Note: the PDK is modified. The flow below ran on IHP SG13G2 with a modified .lib file, in which the cells' delays, pin capacitances and power were randomly rescaled. The results are therefore not those of the original IHP SG13G2. The other PDK files (.lef, .gds, wire RC) are unchanged.

--- config.mk ---
export PLATFORM = ihp-sg13g2
export DESIGN_NAME = teknofest_ram_arbiter
export DESIGN_NICKNAME = d
export VERILOG_FILES = /design/src/rtl/teknofest_ram_arbiter.sv
export SDC_FILE = /design/constraint.sdc
export NUM_CORES = 1
export LEC_CHECK = 0
export ABC_AREA = 0
export BUFFER_PORTS_ARGS = -buffer_cell sg13g2_buf_2
export CAP_MARGIN = 20
export CORE_MARGIN = 24
export CORE_UTILIZATION = 32
export CTS_BUF_LIST = sg13g2_buf_2 sg13g2_buf_4 sg13g2_buf_8
export DETAILED_ROUTE_END_ITERATION = 6
export LIB_FILES = /design/modified/sg13g2_stdcell_typ_1p20V_25C.lib
export PLACE_DENSITY = 0.94
export SLEW_MARGIN = 20
export SYNTH_ARGS = -nofsm -noshare
export SYNTH_HDL_FRONTEND = slang
export SYNTH_SLANG_ARGS = --single-unit
--- constraint.sdc ---
create_clock -name clk_i -period 1.01 [get_ports clk_i]
set_input_delay 0.0505 -clock clk_i [delete_from_list [all_inputs] [get_ports clk_i]]
set_output_delay 0.0505 -clock clk_i [all_outputs]
set_load 0.02 [all_outputs]
--- src/rtl/teknofest_ram_arbiter.sv ---
// Purpose: arbitrates an instruction-fetch port and a load/store port onto one single-port RAM.
// Latency: grant is combinational with req; rvalid/rdata follow exactly one cycle after the grant.
// Backpressure: no grants during reset or while prog_busy_i; a losing requester holds req until granted.
// Option: define TEKNOFEST_ARB_ROUND_ROBIN_EN for round-robin on conflict (default: data wins).
module teknofest_ram_arbiter #(
  parameter int ADDR_W    = 17,
  parameter int RAM_DEPTH = 131072
) (
  input  logic              clk_i,
  input  logic              rst_ni,
  input  logic              prog_busy_i,
  // instruction fetch port
  input  logic              ins_req_i,
  input  logic [ADDR_W-1:0] ins_addr_i,
  output logic              ins_gnt_o,
  output logic              ins_rvalid_o,
  output logic [31:0]       ins_rdata_o,
  // load/store port
  input  logic              dat_req_i,
  input  logic              dat_we_i,
  input  logic [ADDR_W-1:0] dat_addr_i,
  input  logic [31:0]       dat_wdata_i,
  input  logic [3:0]        dat_wstrb_i,
  output logic              dat_gnt_o,
  output logic              dat_rvalid_o,
  output logic [31:0]       dat_rdata_o,
  output logic              dat_err_o,
  // single-port RAM, 1-cycle read latency
  output logic              ram_rd_en_o,
  output logic [ADDR_W-1:0] ram_rd_addr_o,
  output logic [ADDR_W-1:0] ram_wr_addr_o,
  output logic [31:0]       ram_wr_data_o,
  output logic [3:0]        ram_wr_strb_o,
  input  logic [31:0]       ram_rd_data_i
);

  // Who the RAM response in the next cycle belongs to.
  typedef enum logic [2:0] {
    OWN_NONE,
    OWN_INS,
    OWN_DAT_RD,
    OWN_DAT_WR,
    OWN_DAT_ERR
  } owner_e;

  // One bit wider than the address so a depth equal to 2**ADDR_W never matches.
  localparam logic [ADDR_W:0] DEPTH_LIM = (ADDR_W+1)'(RAM_DEPTH);

  owner_e owner_q, owner_d;
  logic   ins_gnt, dat_gnt;
  logic   dat_addr_bad;
  logic   dat_wr_go;

`ifdef TEKNOFEST_ARB_ROUND_ROBIN_EN
  // 1 when the data port received the most recent grant.
  logic last_dat_q, last_dat_d;
`endif

  // Registered response owner (and last-grant memory when round-robin is built in).
  always_ff @(posedge clk_i) begin
    if (!rst_ni) begin
      owner_q <= OWN_NONE;
`ifdef TEKNOFEST_ARB_ROUND_ROBIN_EN
      last_dat_q <= 1'b0;
`endif
    end else begin
      owner_q <= owner_d;
`ifdef TEKNOFEST_ARB_ROUND_ROBIN_EN
      last_dat_q <= last_dat_d;
`endif
    end
  end

  // Grant selection, next owner, RAM command and response outputs.
  always_comb begin
    ins_gnt       = 1'b0;
    dat_gnt       = 1'b0;
    owner_d       = OWN_NONE;
    dat_addr_bad  = ({1'b0, dat_addr_i} >= DEPTH_LIM);
    dat_wr_go     = 1'b0;
    ram_rd_en_o   = 1'b0;
    ram_rd_addr_o = ins_addr_i;
    ram_wr_addr_o = '0;
    ram_wr_data_o = '0;
    ram_wr_strb_o = 4'b0000;
`ifdef TEKNOFEST_ARB_ROUND_ROBIN_EN
    last_dat_d    = last_dat_q;
`endif

    // Nothing is granted while the programmer owns the RAM or reset is held.
    if (rst_ni && !prog_busy_i) begin
      if (ins_req_i && dat_req_i) begin
`ifdef TEKNOFEST_ARB_ROUND_ROBIN_EN
        if (last_dat_q) begin
          ins_gnt = 1'b1;
        end else begin
          dat_gnt = 1'b1;
        end
`else
        dat_gnt = 1'b1;
`endif
      end else begin
        ins_gnt = ins_req_i;
        dat_gnt = dat_req_i;
      end
    end

    if (ins_gnt) begin
      owner_d       = OWN_INS;
      ram_rd_en_o   = 1'b1;
      ram_rd_addr_o = ins_addr_i;
`ifdef TEKNOFEST_ARB_ROUND_ROBIN_EN
      last_dat_d    = 1'b0;
`endif
    end else if (dat_gnt) begin
`ifdef TEKNOFEST_ARB_ROUND_ROBIN_EN
      last_dat_d = 1'b1;
`endif
      // Out-of-range data accesses are granted but never reach the RAM.
      if (dat_addr_bad) begin
        owner_d = OWN_DAT_ERR;
      end else if (dat_we_i) begin
        owner_d   = OWN_DAT_WR;
        dat_wr_go = 1'b1;
      end else begin
        owner_d       = OWN_DAT_RD;
        ram_rd_en_o   = 1'b1;
        ram_rd_addr_o = dat_addr_i;
      end
    end

    if (dat_wr_go) begin
      ram_wr_addr_o = dat_addr_i;
      ram_wr_data_o = dat_wdata_i;
      ram_wr_strb_o = dat_wstrb_i;
    end

    ins_gnt_o = ins_gnt;
    dat_gnt_o = dat_gnt;

    // Responses are masked while reset is held so an in-flight access is dropped silently.
    ins_rvalid_o = rst_ni && (owner_q == OWN_INS);
    dat_rvalid_o = rst_ni && ((owner_q == OWN_DAT_RD) || (owner_q == OWN_DAT_WR) ||
                              (owner_q == OWN_DAT_ERR));
    dat_err_o    = rst_ni && (owner_q == OWN_DAT_ERR);
    ins_rdata_o  = (rst_ni && (owner_q == OWN_INS))    ? ram_rd_data_i : 32'h0;
    dat_rdata_o  = (rst_ni && (owner_q == OWN_DAT_RD)) ? ram_rd_data_i : 32'h0;
  end

endmodule

--- ihp-sg13g2_excerpts/config.mk ---
# Excerpt of ihp-sg13g2/config.mk
# A value set with ?= is a default, which the design's own settings replace.
export DONT_USE_CELLS += \
sg13g2_lgcp_1 \
sg13g2_sighold \
sg13g2_slgcp_1 \
sg13g2_dfrbp_2
export CORE_MARGIN ?= 17.5
export PLACE_DENSITY ?= 0.65
export MIN_ROUTING_LAYER    ?= Metal2
export MAX_ROUTING_LAYER    ?= Metal5
--- ihp-sg13g2_excerpts/tech.lef ---
# Excerpt of ihp-sg13g2/lef/sg13g2_tech.lef
LAYER Metal2
  TYPE ROUTING ;
  DIRECTION VERTICAL ;
  PITCH 0.48 ;
  WIDTH 0.20 ;
END Metal2
LAYER Metal3
  TYPE ROUTING ;
  DIRECTION HORIZONTAL ;
  PITCH 0.42 ;
  WIDTH 0.20 ;
END Metal3
LAYER Metal4
  TYPE ROUTING ;
  DIRECTION VERTICAL ;
  PITCH 0.48 ;
  WIDTH 0.20 ;
END Metal4
LAYER Metal5
  TYPE ROUTING ;
  DIRECTION HORIZONTAL ;
  PITCH 0.42 ;
  WIDTH 0.20 ;
END Metal5
# Excerpt of ihp-sg13g2/lef/sg13g2_stdcell.lef
SITE CoreSite
  CLASS CORE ;
  SIZE 0.48 BY 3.78 ;
END CoreSite
--- ihp-sg13g2_excerpts/setRC.tcl ---
# Excerpt of ihp-sg13g2/setRC.tcl
# kohm/um and pF/um, for estimates until the routed wires are extracted.
set_layer_rc -layer Metal2 -resistance 2.53519E-03 -capacitance 1.69121E-04
set_layer_rc -layer Metal3 -resistance 1.54329E-03 -capacitance 1.82832E-04
set_layer_rc -layer Metal4 -resistance 6.31424E-04 -capacitance 1.66454E-04
set_layer_rc -layer Metal5 -resistance 6.84051E-04 -capacitance 8.57431E-05
set_wire_rc -signal -resistance 2.07259E-03 -capacitance 1.73072E-04
set_wire_rc -clock -resistance 2.48603E-03 -capacitance 1.44812E-04
--- ihp-sg13g2_excerpts/modified/cells.lib ---
/* modified .lib (not the original values) */
/* Excerpt of the modified library that the flow read. Cells: for some kinds of gate, the type with
   the most instances after synthesis (run 1). Some cells of the worst setup path after synthesis
   (run 1) are included. Delay tables are given for some arcs of that path, cut to the rows and
   columns near its slews and loads. The other tables are samples, cut to their first index points.
   Everything else is left out. */
/* /design/modified/sg13g2_stdcell_typ_1p20V_25C.lib (modified) */
library (sg13g2_stdcell_typ_1p20V_25C) {
  delay_model : table_lookup;
  capacitive_load_unit (1,pf);
  leakage_power_unit : "1pW";
  time_unit : "1ns";
  voltage_unit : "1V";
  nom_voltage : 1.2;
  power_lut_template (POWER_7x7ds1) {
    variable_1 : input_transition_time;
    variable_2 : total_output_net_capacitance;
  }
  lu_table_template (TIMING_DELAY_7x7ds1) {
    variable_1 : input_net_transition;
    variable_2 : total_output_net_capacitance;
  }
  cell (sg13g2_a21oi_1) {
    area : 9.072;
    cell_leakage_power : 49.2251;
    pin (Y) {
      direction : "output";
      function : "!((A1*A2)+B1)";
      timing () {
        related_pin : "A1";
        timing_sense : negative_unate;
        timing_type : combinational;
        cell_rise (TIMING_DELAY_7x7ds1) {
          index_1 ("0.0186, 0.0966");
          index_2 ("0.001, 0.0234");
          values ( \
            "0.0708344, 0.269842", \
            "0.109698, 0.318855" \
          );
        }
      }
    }
    pin (A1) {
      direction : "input";
      capacitance : 0.00304406;
    }
    pin (A2) {
      direction : "input";
      capacitance : 0.00307998;
    }
    pin (B1) {
      direction : "input";
      capacitance : 0.00290707;
    }
  }
  cell (sg13g2_and2_1) {
    area : 9.072;
    cell_leakage_power : 60.5484;
    pin (X) {
      direction : "output";
      function : "(A*B)";
      timing () {
        related_pin : "B";
        timing_sense : positive_unate;
        timing_type : combinational;
        cell_rise (TIMING_DELAY_7x7ds1) {
          index_1 ("0.0186, 0.0966");
          index_2 ("0.001, 0.0234");
          values ( \
            "0.0623607, 0.122942", \
            "0.0895682, 0.150844" \
          );
        }
      }
      internal_power () {
        related_pin : "B";
        rise_power (POWER_7x7ds1) {
          index_1 ("0.0186, 0.0966");
          index_2 ("0.001, 0.0234, 0.039");
          values ( \
            "0.00786682, 0.00827199, 0.00827436", \
            "0.00761862, 0.00798133, 0.00807831" \
          );
        }
      }
    }
    pin (A) {
      direction : "input";
      capacitance : 0.00254256;
    }
    pin (B) {
      direction : "input";
      capacitance : 0.00253612;
    }
  }
  cell (sg13g2_buf_16) {
    area : 45.36;
    cell_leakage_power : 595.718;
    pin (X) {
      direction : "output";
      function : "A";
      internal_power () {
        related_pin : "A";
        rise_power (POWER_7x7ds1) {
          index_1 ("0.0186, 0.0966");
          index_2 ("0.001, 0.3744, 0.624");
          values ( \
            "0.0922918, 0.102705, 0.1034", \
            "0.0908406, 0.0980686, 0.100467" \
          );
        }
      }
    }
    pin (A) {
      direction : "input";
      capacitance : 0.0161974;
    }
  }
  cell (sg13g2_buf_8) {
    area : 23.5872;
    pin (X) {
      direction : "output";
      function : "A";
      timing () {
        related_pin : "A";
        timing_sense : positive_unate;
        timing_type : combinational;
        cell_rise (TIMING_DELAY_7x7ds1) {
          index_1 ("0.0186, 0.0966");
          index_2 ("0.001, 0.1872");
          values ( \
            "0.084923, 0.195641", \
            "0.142391, 0.254896" \
          );
        }
      }
    }
    pin (A) {
      direction : "input";
      capacitance : 0.00813749;
    }
  }
  cell (sg13g2_dfrbpq_1) {
    area : 48.9888;
    cell_leakage_power : 321.625;
    pin (Q) {
      direction : "output";
      function : "IQ";
      timing () {
        related_pin : "CLK";
        timing_sense : non_unate;
        timing_type : rising_edge;
        cell_rise (TIMING_DELAY_7x7ds1) {
          index_1 ("0.0186, 0.0966");
          index_2 ("0.001, 0.0234");
          values ( \
            "0.137555, 0.194969", \
            "0.170617, 0.228538" \
          );
        }
      }
    }
    pin (CLK) {
      direction : "input";
      capacitance : 0.00252041;
    }
    pin (D) {
      direction : "input";
      capacitance : 0.00129185;
    }
    pin (RESET_B) {
      direction : "input";
      capacitance : 0.00462886;
    }
    ff (IQ,IQN) {
      clear : "RESET_B'";
      clocked_on : "CLK";
      next_state : "D";
    }
  }
  cell (sg13g2_inv_1) {
    area : 5.4432;
    cell_leakage_power : 26.4613;
    pin (Y) {
      direction : "output";
      function : "!(A)";
      timing () {
        related_pin : "A";
        timing_sense : negative_unate;
        timing_type : combinational;
        cell_rise (TIMING_DELAY_7x7ds1) {
          index_1 ("0.0186, 0.0966, 0.174");
          index_2 ("0.001, 0.0234");
          values ( \
            "0.0211816, 0.0874438", \
            "0.0410284, 0.1312", \
            "0.0509431, 0.165861" \
          );
        }
      }
    }
    pin (A) {
      direction : "input";
      capacitance : 0.00326889;
    }
  }
  cell (sg13g2_mux2_1) {
    area : 18.144;
    cell_leakage_power : 96.0722;
    pin (X) {
      direction : "output";
      function : "(!S*A0)+(S*A1)";
      timing () {
        related_pin : "A0";
        timing_sense : positive_unate;
        timing_type : combinational;
        cell_rise (TIMING_DELAY_7x7ds1) {
          index_1 ("0.0186, 0.0966, 0.174");
          index_2 ("0.001, 0.0234, 0.039");
          values ( \
            "0.0692086, 0.131073, 0.169959", \
            "0.100319, 0.162475, 0.201445", \
            "0.121489, 0.184428, 0.223523" \
          );
        }
      }
      internal_power () {
        related_pin : "S";
        rise_power (POWER_7x7ds1) {
          index_1 ("0.0186, 0.0966");
          index_2 ("0.001, 0.0234");
          values ( \
            "0.0122536, 0.0127674", \
            "0.0121303, 0.0126181" \
          );
        }
      }
    }
    pin (A0) {
      direction : "input";
      capacitance : 0.00283616;
    }
    pin (A1) {
      direction : "input";
      capacitance : 0.0029423;
    }
    pin (S) {
      direction : "input";
      capacitance : 0.00515132;
    }
  }
  cell (sg13g2_nand2b_2) {
    area : 14.5152;
    cell_leakage_power : 106.044;
    pin (Y) {
      direction : "output";
      function : "!(!A_N*B)";
      timing () {
        related_pin : "A_N";
        timing_sense : positive_unate;
        timing_type : combinational;
        cell_rise (TIMING_DELAY_7x7ds1) {
          index_1 ("0.0186, 0.0966, 0.174");
          index_2 ("0.001, 0.0468");
          values ( \
            "0.0583943, 0.117158", \
            "0.09229, 0.151594", \
            "0.11519, 0.175468" \
          );
        }
      }
    }
    pin (A_N) {
      direction : "input";
      capacitance : 0.00252963;
    }
    pin (B) {
      direction : "input";
      capacitance : 0.00645801;
    }
  }
  cell (sg13g2_nor2_2) {
    area : 10.8864;
    cell_leakage_power : 117.761;
    pin (Y) {
      direction : "output";
      function : "!(A+B)";
    }
    pin (A) {
      direction : "input";
      capacitance : 0.00528102;
    }
    pin (B) {
      direction : "input";
      capacitance : 0.00509993;
    }
  }
  cell (sg13g2_nor2b_2) {
    area : 12.7008;
    pin (Y) {
      direction : "output";
      function : "!(A+!B_N)";
      timing () {
        related_pin : "B_N";
        timing_sense : positive_unate;
        timing_type : combinational;
        cell_rise (TIMING_DELAY_7x7ds1) {
          index_1 ("0.0186, 0.0966");
          index_2 ("0.001, 0.0468, 0.078");
          values ( \
            "0.0777717, 0.211842, 0.300742", \
            "0.115418, 0.249606, 0.338788" \
          );
        }
      }
    }
    pin (A) {
      direction : "input";
      capacitance : 0.0051612;
    }
    pin (B_N) {
      direction : "input";
      capacitance : 0.00243923;
    }
  }
  cell (sg13g2_tiehi) {
    area : 7.2576;
    cell_leakage_power : 24.3878;
    pin (L_HI) {
      direction : "output";
      function : "1";
    }
  }
}
The following results are with the modified .lib, not the original.
# Use of the excerpt's cells after synthesis (run 1)
synth_cells_by_type:
  columns: ["cell_type", "count", "area_um2"]
  rows:
  - ["and2_1", 118, 1070.5]
  - ["mux2_1", 10, 181.4]
  - ["buf_16", 6, 272.2]
  - ["buf_8", 6, 141.5]
  - ["dfrbpq_1", 2, 98.0]
  - ["nand2b_2", 2, 29.0]
  - ["nor2_2", 2, 21.8]
  - ["a21oi_1", 2, 18.1]
  - ["inv_1", 2, 10.9]
  - ["nor2b_2", 1, 12.7]
  - ["tiehi", 1, 7.3]
  - ["other types (7)", 18, 232.2]
  - ["all cells", 170, 2095.6]

# Slew, load and delay along the worst setup path after synthesis (run 1)
# No wires, ideal clock.
synth_path_start:
  path_type: "register -> output"
  launch_clock_arrival_ns: 0.0000
synth_arcs:
  columns: ["cell_type", "pins", "edges", "input_slew_ns", "output_load_pF", "cell_delay_ns"]
  rows:
  - ["dfrbpq_1", "CLK -> Q", "rise -> rise", 0.0000, 0.0059, 0.1422]
  - ["and2_1", "B -> X", "rise -> rise", 0.0317, 0.0225, 0.1251]
  - ["nor2b_2", "B_N -> Y", "rise -> rise", 0.0895, 0.0083, 0.1333]
  - ["buf_8", "A -> X", "rise -> rise", 0.0532, 0.0300, 0.1278]
  - ["buf_8", "A -> X", "rise -> rise", 0.0454, 0.0259, 0.1196]
  - ["and2_1", "B -> X", "rise -> rise", 0.0419, 0.0200, 0.1220]
synth_capture:
  t_arrival_ns: 0.7701
  t_required_ns: 0.9595
  path_slack_ns: 0.1894

The following results are with the modified .lib, not the original.
==> results.txt, run 1 <==
xor/xnor cell area share of the yosys netlist: 0%
FP Rows: 20
post-synthesis mux area share: 15.32%
routability cong.: 0.6593
largest net degree at the start of global routing: 9
Worst endpoint, post-GRT repair: dat_rdata_o[3]
Synth Instances: 170
die span in y: 128.9 um
CTS sink count: 2
sequential area share after synthesis: 4.675%
Stop stage: 5_1_grt
H-tree Lvls: 1
Worst EP Category: top-level output
Setup WS pre-CTS: -0.005894 ns
Yosys reg bits: 2
largest family of logic cells by synthesized area: simple AND/OR/NAND/NOR gates
Run Error: [ERROR DPL-0038] Utilization greater than 100%, impossible to legalize
status: stopped before the end
starting density of the core: 34.38%
CTS Buf Count: 3
clk buf depth: 2
compound-cell area share of the yosys netlist: 0.8658%
io pins: 248
post-DP HPWL: 12610 um
Cell Area, Synth: 2096 um^2
Simple-Gate Fraction of Synth Area: 56.10%
I/O Buffers: 246
Syn Area/Cell: 12.33 um^2
chip width: 128.9 um
Primary FF master, synth: dfrbpq_1
hold buffer count at CTS: 0
Ys Warns: 1
count of cell types in the netlist: 18
Root Driver: buf_4
[Yosys cell counts, types with 2 or more instances]
cell type  count  area [um^2]
buf_8          6        141.5
and2_1       118         1070
buf_2          4        36.29
mux2_1        10        181.4
inv_1          2        10.89
nor2_2         2        21.77
nand2_1        2        14.52
buf_16         6        272.2
nand2b_2       2        29.03
a21oi_1        2        18.14
dfrbpq_1       2        97.98
mux2_2         7        139.7
nor2_1         2        14.52
[what timing repair did]
item                                    in CTS
resized for setup                           86
pin swaps                                   56
endpoints found under the setup margin      67
hold endpoints to repair                     0
setup buffers                                3
[logic make-up after synthesis]
kind of cell | Yosys count
AOI/OAI and AO/OA | 2
buffers and inverters | 19
DFF | 2
and+or+nand+nor | 128
muxes | 17
other | 2
[metrics by stage]
step / instances / util (%) / cell area (um^2)
detailed placement: 425 / 68.30 / 4164
global placement: 425 / 68.30 / 4164
CTS: 431 / 87.50 / 5334
floorplan: 171 / - / 2103
==> inputs of run 2 (changes only) <==
- CORE_UTILIZATION: 32 -> 20
- CTS_BUF_LIST: sg13g2_buf_2 sg13g2_buf_4 sg13g2_buf_8 -> not set
- PLACE_DENSITY: 0.94 -> not set
- PLACE_DENSITY_LB_ADDON: not set -> 0.15
The following results are with the modified .lib, not the original.
==> run 2 against run 1 <==
The flow now finishes, with violations (setup timing). Synthesized cell count unchanged. Area after synthesis unchanged.
==> results.txt, run 2 <==
Metal4 Use GR: 0.1235%
CTS tree: built
H-tree Lvls: 1 (unchanged)
Tmin final: 1.239 ns
synth cell count leaders: 118 x and2_1, 10 x mux2_1, 7 x mux2_2, 6 x buf_16, 6 x buf_8 (unchanged)
routability cong.: 0.6201 (was 0.6593)
crit path max fanout: 8
final hold slack: 0.05493 ns
detailed-route wire length per cell: 32.90 um
Ys Warns: 1 (unchanged)
post-synth top area cell: and2_1 (unchanged)
FP Rows: 26 (was 20)
I/O Buffers: 246 (unchanged)
Synth Instances: 170 (unchanged)
io pins: 248 (unchanged)
Crit Path Class: reg2out
first-pass GRT wire length: 17990 um
# Taps: 0
Yosys reg bits: 2 (unchanged)
Root Driver: buf_4 (unchanged)
Worst path slowest cell: nor2b_2
count of cell types in the netlist: 18 (unchanged)
number of remaining DRC errors: 0
Static Leak: 153.2 nW
violated checks: setup timing
starting density of the core: 20.86% (was 34.38%)
top cell type's share of synthesized area: 51.08% (unchanged)
Fmax: 0.8070 GHz
CTS Buf Count: 3 (unchanged)
Largest regs: owner_q: 2 flops
power density cells: 156.7 nW/um^2
Worst setup EP type: output pin
Cell Area, Synth: 2096 um^2 (unchanged)
GR Util Metal2: 17.85%
sequential area share after synthesis: 4.675% (unchanged)
setup_tns: -11.18 ns
ant diodes: 0
worst path cell trace: and2_1 -> nor2b_2 -> buf_8 -> and2_1 -> buf_8
Primary FF master, synth: dfrbpq_1 (unchanged)
DRT Pass-1 Iters: 4
placed cell count: 430 (was 425)
largest net degree at the start of global routing: 9
final worst slack: -0.2291 ns
Layout fillers: 487
layout cell share with drive strength beyond 1: 66.44%
crit path DAT: 1.19 ns
Worst Path Buf+Inv: 2
final wirelength: 14410 um
count leader, synth: and2_1 (unchanged)
number of flip-flops under the largest register name: 2
hold buffer count at CTS: 0 (unchanged)
total gr overflow: 0
Final Max Slew Viols: 0
status: complete, but fails checks (was stopped before the end)
clock slew at reported path FFs: 0.03 ns
critical path launch point type: flip-flop
maximum VDD drop: 0.001804 V
ranking of synthesized cells by area: and2_1 51%, buf_16 13%, mux2_1 8.7% (unchanged)
FF+latch area: 97.98 um^2
cell family with most CP delay: simple AND/OR/NAND/NOR gates
DR vias: 1906
chip width: 150.4 um (was 128.9 um)
vias in the first global route: 2100
Slew @ Worst Pin: 0.2422 ns
Nets: 548
max-fanout violation count: 0
Max-Cap Viols: 0
post-DP HPWL: 11470 um (was 12610 um)
Slew Limit Headroom: 90.34%
Area Growth Syn to Fin: 194.9%
CTS sink count: 2 (unchanged)
final setup fails: 69
initial antenna violation count: 0
CP peak stage delay: 0.25 ns
class of the worst hold path: in2reg
initial DRC count: 85
grt peak-use layer: Metal2
RSZ-0062 raised after global routing: true
Syn Area/Cell: 12.33 um^2 (unchanged)
area of the multi-input gates: 1522 um^2
Finished Layout Cells: 438
die span in y: 150.4 um (was 128.9 um)
Die ar.: 22610 um^2
Reg with most FFs: owner_q
DR vias/cell: 4.352
GR Util Metal3: 13.17%
most frequent cells in the layout: 144 x buf_2, 122 x buf_8, 114 x and2_1, 10 x mux2_1, 10 x buf_1
Routed Antenna Nets: 0
commonest non-fill, non-tap cell in the layout: buf_2
area of the core: 10050 um^2
worst endpoint required time: 0.96 ns
period utilization: 122.7%
final hold violation count: 0
clk buf depth: 2 (unchanged)
gr usage total: 7.660%
## run 2: cell counts after synthesis
No cell type changed its count.
## run 2: worst paths after layout
check / slack, ns / cells past startpoint / to / from
worst max-delay path: -0.23 / 5 / dat_rdata_o[26] / owner_q[1]
worst min-delay path: 0.05 / 3 / owner_q[1] / dat_req_i
## run 2: cell families (layout without fill, tap and decap cells)
logic type / after synthesis / after routing / share of synthesized area [%]
flops: 2 / 2 / 4.675
buf+inv: 19 / 286 / 22.34
other cells: 2 / 3 / 0.6926
mux: 17 / 17 / 15.32
compound gates: 2 / 2 / 0.8658
simple gates: 128 / 128 / 56.10
## run 2: stage by stage
step                area, um^2  setup WS (ns)  power (W)  utilization, %
floorplan                 2103         0.1894  0.0003499               -
global placement          4224        0.02268  0.0006224           42.04
detailed placement        4224       -0.01882  0.0006255           42.04
CTS                       5407        -0.2172  0.0008866           53.81
global route              6180        -0.3237   0.001013           61.50
finish                    6180        -0.2291  0.0009685           61.50
## run 2: power by group
group	internal, W	switching [W]
combinational	0.000451	0.000230
sequential	0.000124	0.000000832
clock	0.000135	0.0000278
## run 2: layout make-up
cell class              instances  area share, %
multi-input cells             147          24.63
tie cells                       3         0.3523
inverters                       2         0.1762
flip-flops and latches          2          1.585
repair buffers                281          72.55
clock buffers                   3         0.7046
## run 2: repair_timing
item,4_1_cts,5_1_grt
pin swaps,44,49
endpoints found under the setup margin,76,113
resized for setup,83,58
setup buffers,3,2
## run 2: layer usage
layer | vias to the layer above | wire length, um
Metal1 | 1049 | -
Metal2 | 835 | 7583
Metal3 | 22 | 6702
Metal4 | 0 | 125
Metal5 | - | 0
No activity file was read; power rests on OpenSTA's default activity.
==> inputs of run 3 (changes only) <==
- BUFFER_PORTS_ARGS: -buffer_cell sg13g2_buf_2 -> -buffer_cell sg13g2_buf_4
The following results are with the modified .lib, not the original.
==> run 3 against run 2 <==
The run still ends with setup timing unresolved. Clock power about the same. Combinational power is 25% higher. Setup slack improved by 0.045 ns. Power increased by 17%. First-iteration DRC count decreased by 51%. Clock-buffer cell count stayed put. Die area unchanged.
==> results.txt, run 3 (synthesis gave the netlist of run 2 again) <==
Metal3 wire len: 7018 um (was 6702 um)
Crit Path Class: reg2out (unchanged)
CP peak stage delay: 0.17 ns (was 0.25 ns)
I/O Buffers: 246 (unchanged)
total power draw: 0.001136 W (was 0.0009685 W)
status: complete, but fails checks (unchanged)
Reg with most FFs: owner_q (unchanged)
final setup fails: 68 (was 69)
Worst Path Buf+Inv: 3 (was 2)
Die ar.: 22610 um^2 (unchanged)
DR vias/cell: 4.303 (was 4.352)
Area Growth Syn to Fin: 243.2% (was 194.9%)
final worst slack: -0.1837 ns (was -0.2291 ns)
crit path max fanout: 8 (unchanged)
RSZ-0062 raised after global routing: true (unchanged)
hold path cells: 3 (unchanged)
total gr overflow: 0 (unchanged)
CTS sink count: 2 (unchanged)
gr usage total: 7.966% (was 7.660%)
# Taps: 0 (unchanged)
Sw Share: 23.20% (was 26.72%)
power density cells: 157.9 nW/um^2 (was 156.7 nW/um^2)
Routed Antenna Nets: 0 (unchanged)
H-tree Lvls: 1 (unchanged)
post-DP HPWL: 12710 um (was 11470 um)
maximum VDD drop: 0.002181 V (was 0.001804 V)
Finished Cell Area: 7192 um^2 (was 6180 um^2)
initial DRC count: 42 (was 85)
cell family with most CP delay: buffers and inverters (was simple AND/OR/NAND/NOR gates)
number of flip-flops under the largest register name: 2 (unchanged)
io pins: 248 (unchanged)
largest net degree at the start of global routing: 9 (unchanged)
Placed Area: 5587 um^2 (was 4224 um^2)
crit path DAT: 1.14 ns (was 1.19 ns)
switching component of the power: 0.0002635 W (was 0.0002588 W)
Seq pwr share: 11.0% (was 12.9%)
critical path launch point type: flip-flop (unchanged)
Max-Cap Viols: 0 (unchanged)
most frequent cells in the layout: 139 x buf_4, 131 x buf_8, 116 x and2_1, 10 x mux2_1, 10 x buf_1 (was 144 x buf_2, 122 x buf_8, 114 x and2_1, 10 x mux2_1, 10 x buf_1)
hold buffer count at CTS: 0 (unchanged)
CTS Buf Count: 3 (unchanged)
first-pass GRT wire length: 18600 um (was 17990 um)
Levels on crit path: 6 (was 5)
final hold slack: 0.03677 ns (was 0.05493 ns)
ant diodes: 0 (unchanged)
Max Used Layer: Metal4 (unchanged)
DR vias: 1902 (was 1906)
routability cong.: 0.5993 (was 0.6201)
Clock power frac: 14.4% (was 16.8%)
Setup WS pre-CTS: -0.04271 ns (was -0.01882 ns)
worst endpoint required time: 0.96 ns (about the same)
Final Max Slew Viols: 0 (unchanged)
Nets: 552 (was 548)
Slew @ Worst Pin: 0.1305 ns (was 0.2422 ns)
violated checks: setup timing (unchanged)
Tmin final: 1.194 ns (was 1.239 ns)
Layout fillers: 429 (was 487)
FP Rows: 26 (unchanged)
clk buf depth: 2 (unchanged)
Slew Limit Headroom: 94.79% (was 90.34%)
Metal4 wire len: 3 um (was 125 um)
final hold violation count: 0 (unchanged)
internal power: 0.0008723 W (was 0.0007095 W)
final core utilization: 71.58% (was 61.50%)
number of remaining DRC errors: 0 (unchanged)
clock slew at reported path FFs: 0.03 ns (about the same)
starting density of the core: 20.86% (unchanged)
initial antenna violation count: 0 (unchanged)
layout cell share with drive strength beyond 1: 66.29% (was 66.44%)
Largest regs: owner_q: 2 flops (unchanged)
routed length on Metal2: 7518 um (was 7583 um)
commonest non-fill, non-tap cell in the layout: buf_4 (was buf_2)
worst path cell trace: and2_1 -> nor2b_2 -> buf_8 -> buf_16 -> and2_1 -> buf_8 (was and2_1 -> nor2b_2 -> buf_8 -> and2_1 -> buf_8)
die span in y: 150.4 um (unchanged)
class of the worst hold path: in2reg (unchanged)
area of the core: 10050 um^2 (unchanged)
combinational fraction of design power: 74.6% (was 70.3%)
period utilization: 118.2% (was 122.7%)
Worst path slowest cell: buf_8 (was nor2b_2)
vias in the first global route: 2091 (was 2100)
CTS tree: built (unchanged)
Fmax: 0.8377 GHz (was 0.8070 GHz)
DRT Pass-1 Iters: 2 (was 4)
final wirelength: 14540 um (was 14410 um)
detailed-route wire length per cell: 32.90 um (about the same)
max-fanout violation count: 0 (unchanged)
Worst setup EP type: output pin (unchanged)
Static Leak: 138.0 nW (was 153.2 nW)
chip width: 150.4 um (unchanged)
Root Driver: buf_4 (unchanged)
run 3: metrics by stage:
stage,setup TNS (ns),cells
global placement,-0.1009,428
global route,-12.25,442
floorplan,0,171
detailed placement,-0.3181,428
CTS,-7.566,436
finish,-6.231,442
run 3: layout make-up:
class / instances / area, um^2 / share of cell area [%]
Clock buffer: 3 / 43.55 / 0.6054
Inverter: 2 / 10.89 / 0.1514
Multi-Input combinational cell: 147 / 1519 / 21.12
Sequential cell: 2 / 97.98 / 1.362
Tie cell: 3 / 21.77 / 0.3027
Timing Repair Buffer: 285 / 5499 / 76.46
run 3: worst paths after layout:
| kind | from | to | slack (ns) |
|---|---|---|---|
| worst min-delay path | dat_req_i | owner_q[1] | 0.04 |
| worst max-delay path | owner_q[1] | dat_rdata_o[13] | -0.18 |
run 3: power groups by stage:
stage | clock [W] | sequential (W) | combinational [W]
6_report | 0.000163 | 0.000125 | 0.000848
5_1_grt | 0.000177 | 0.000125 | 0.000885
4_1_cts | 0.000167 | 0.000125 | 0.000750
3_5_place_dp | 0 | 0.000126 | 0.000689
3_3_place_gp | 0 | 0.000126 | 0.000681
2_1_floorplan | 0 | 0.000126 | 0.000224
run 3: timing repair:
item / CTS / global route
setup endpoints to repair: 89 / 113
hold endpoints to repair: 0 / 0
gates resized for setup: 66 / 93
pin swaps: 27 / 81
setup buffers: 5 / 6
run 3: per-layer routing:
metal	global-route usage [%]	vias to the layer above
Metal5	0	-
Metal4	0	0
Metal3	13.96	4
Metal2	18.34	834
Metal1	-	1064
run 3: worst min-delay path: stages:
cell    delay [ns]
buf_4         0.10
inv_1         0.05
nor2_1        0.05
==> inputs of run 4 (changes only) <==
- ABC_AREA: 0 -> 1
- BUFFER_PORTS_ARGS: -buffer_cell sg13g2_buf_4 -> not set
- DONT_BUFFER_PORTS: not set -> 1
The following results are with the modified .lib, not the original.
==> run 4 against run 3 <==
The flow still finishes with violations (setup timing). Clock power is essentially flat. Largest cell class is now multi-input combinational cells. Non-clock buffer count shrank 243. Largest power group unchanged. Critical endpoint is now ins_rdata_o[4]. Core utilization shrank 43 points. Setup slack gained 0.17 ns.
==> results.txt, run 4 <==
final core utilization: 28.79% (was 71.58%)
final hold violation count: 0 (unchanged)
initial DRC count: 69 (was 42)
Tmin final: 1.026 ns (was 1.194 ns)
number of flip-flops under the largest register name: 2 (unchanged)
worst path cell trace: nand2_2 -> nor2_2 -> inv_4 -> buf_16 -> buf_16 -> nor2_2 (was and2_1 -> nor2b_2 -> buf_8 -> buf_16 -> and2_1 -> buf_8)
DR vias: 1455 (was 1902)
status: complete, but fails checks (unchanged)
Final Max Slew Viols: 0 (unchanged)
Crit Path Class: reg2out (unchanged)
vias in the first global route: 1554 (was 2091)
Die ar.: 22800 um^2 (was 22610 um^2)
crit path max fanout: 8 (unchanged)
CTS tree: built (unchanged)
final setup fails: 9 (was 68)
post-DP HPWL: 9911 um (was 12710 um)
Levels on crit path: 6 (unchanged)
area of the core: 10100 um^2 (was 10050 um^2)
Synth Instances: 242 (was 170)
gr usage total: 6.037% (was 7.966%)
DRT Pass-1 Iters: 4 (was 2)
Worst setup EP type: output pin (unchanged)
hold path cells: 3 (unchanged)
clock slew at reported path FFs: 0.04 ns (was 0.03 ns)
violated checks: setup timing (unchanged)
I/O Buffers: 0 (was 246)
routability cong.: 0.6459 (was 0.5993)
sequential area share after synthesis: 4.619% (was 4.675%)
Cell Area, Synth: 2121 um^2 (was 2096 um^2)
commonest non-fill, non-tap cell in the layout: nor2_2 (was buf_4)
die span in y: 151.0 um (was 150.4 um)
min-delay src: dat_req_i (unchanged)
largest net degree at the start of global routing: 21 (was 9)
Yosys reg bits: 2 (unchanged)
post-synth top area cell: nor2b_1 (was and2_1)
Worst path slowest cell: dfrbpq_2 (was buf_8)
H-tree Lvls: 1 (unchanged)
period utilization: 101.6% (was 118.2%)
number of remaining DRC errors: 0 (unchanged)
Slew Limit Headroom: 89.51% (was 94.79%)
CP peak stage delay: 0.17 ns (about the same)
worst endpoint required time: 0.96 ns (about the same)
Largest regs: owner_q: 2 flops (unchanged)
cell family with most CP delay: buffers and inverters (unchanged)
setup_tns: -0.04509 ns (was -6.231 ns)
io pins: 248 (unchanged)
synth cell count leaders: 65 x nor2_1, 53 x nor2b_1, 37 x inv_1, 22 x nand2_1, 18 x nand2_2 (was 118 x and2_1, 10 x mux2_1, 7 x mux2_2, 6 x buf_16, 6 x buf_8)
chip width: 151.0 um (was 150.4 um)
final worst slack: -0.01648 ns (was -0.1837 ns)
count of cell types in the netlist: 18 (unchanged)
Nets: 378 (was 552)
class of the worst hold path: in2reg (unchanged)
maximum VDD drop: 0.005063 V (was 0.002181 V)
RSZ-0062 raised after global routing: true (unchanged)
crit path DAT: 0.98 ns (was 1.14 ns)
DR vias/cell: 5.429 (was 4.303)
CTS sink count: 2 (unchanged)
Reg with most FFs: owner_q (unchanged)
Placed Area: 2234 um^2 (was 5587 um^2)
Root Driver: buf_4 (unchanged)
first-pass GRT wire length: 14360 um (was 18600 um)
power density cells: 235.6 nW/um^2 (was 157.9 nW/um^2)
Finished Cell Area: 2907 um^2 (was 7192 um^2)
detailed-route wire length per cell: 42.69 um (was 32.90 um)
Fmax: 0.9742 GHz (was 0.8377 GHz)
critical path launch point type: flip-flop (unchanged)
max-fanout violation count: 0 (unchanged)
Worst Path Buf+Inv: 3 (unchanged)
placed cell count: 253 (was 428)
clk buf depth: 2 (unchanged)
total gr overflow: 0 (unchanged)
Max-Cap Viols: 0 (unchanged)
layout cell share with drive strength beyond 1: 52.99% (was 66.29%)
# Taps: 0 (unchanged)
count leader, synth: nor2_1 (was and2_1)
FP Rows: 26 (unchanged)
Primary FF master, synth: dfrbpq_1 (unchanged)
Syn Area/Cell: 8.765 um^2 (was 12.33 um^2)
Ys Warns: 1 (unchanged)
Static Leak: 203.4 nW (was 138.0 nW)
most frequent cells in the layout: 65 x nor2_2, 33 x inv_1, 32 x nor2b_1, 22 x nand2_2, 21 x nor2b_2 (was 139 x buf_4, 131 x buf_8, 116 x and2_1, 10 x mux2_1, 10 x buf_1)
ranking of synthesized cells by area: nor2b_1 23%, nor2_1 22%, inv_1 9.5% (was and2_1 51%, buf_16 13%, mux2_1 8.7%)
Slew @ Worst Pin: 0.2630 ns (was 0.1305 ns)
initial antenna violation count: 0 (unchanged)
endpoint of the worst hold-timing path: owner_q[1] (unchanged)
top cell type's share of synthesized area: 22.67% (was 51.08%)
Area Growth Syn to Fin: 37.04% (was 243.2%)
Routed Antenna Nets: 0 (unchanged)
ant diodes: 0 (unchanged)
Finished Layout Cells: 268 (was 442)
Setup WS pre-CTS: -0.1343 ns (was -0.04271 ns)
CTS Buf Count: 3 (unchanged)
starting density of the core: 21.01% (was 20.86%)
final wirelength: 11440 um (was 14540 um)
run 4: cell types whose count changed in the layout (fill, tap and decap cells not counted), sizes merged, moves of 37 or more:
cell	previous run	this run
and2	118	0
buf	288	43
inv	2	39
nand2	2	40
nor2	4	66
nor2b	1	53
run 4: layer usage:
metal   vias to the layer above  wire, um  part of all wire [%]  GRT usage [%]
Metal5                        -         0                     0              0
Metal4                        0        67                  0.59              0
Metal3                        8      5597                    49          10.09
Metal2                      691      5775                    50          14.54
Metal1                      756         -                     -              -
run 4: worst max path at each step:
stage / slack [ns] / start / to
floorplan: 0.1 / owner_q[0] / ins_rdata_o[10]
global placement: -0.09 / rst_ni / ram_wr_data_o[10]
detailed placement: -0.13 / rst_ni / ram_wr_addr_o[15]
CTS: -0.13 / owner_q[1] / dat_rdata_o[2]
global route: -0.09 / owner_q[0] / ins_rdata_o[4]
finish: -0.02 / owner_q[0] / ins_rdata_o[4]
run 4: timing repair:
action / CTS / global route
setup endpoints to repair: 88 / 100
setup buffers: 5 / 5
gates resized for setup: 100 / 24
hold buffers: 2 / 0
pin swaps: 5 / 7
endpoints found under the hold margin: 1 / 0
run 4: power by group:
| group | switching, W | total, W | internal [W] |
|---|---|---|---|
| logic | 0.000214 | 0.000393 | 0.000179 |
| clock network | 0.0000290 | 0.000164 | 0.000135 |
| registers | 0.00000165 | 0.000127 | 0.000126 |
| total | 0.000245 | 0.000685 | 0.000440 |
run 4: cell type report:
type,instances,area [um^2]
fillers,712,7189
multi-input cells,179,1860
repair buffers,42,653.2
inverters,39,226.8
flip-flops and latches,2,101.6
clock buffers,3,43.55
tie cells,3,21.77
run 4: cell families (layout without fill, tap and decap cells):
logic type             count (synthesis)  after routing  synth area share, %
buffers and inverters                 59             84                22.50
AND/OR/NAND/NOR                      179            179                72.20
other                                  2              3               0.6843
flip-flops                             2              2                4.619
run 4: through the flow:
stage          hold slack (ns)  power (W)
3_5_place_dp            0.1870  0.0004355
2_1_floorplan           0.1669  0.0003896
4_1_cts                 0.1872  0.0006616
6_report                0.1427  0.0006848
3_3_place_gp            0.1865  0.0004360
5_1_grt                 0.1624  0.0007217
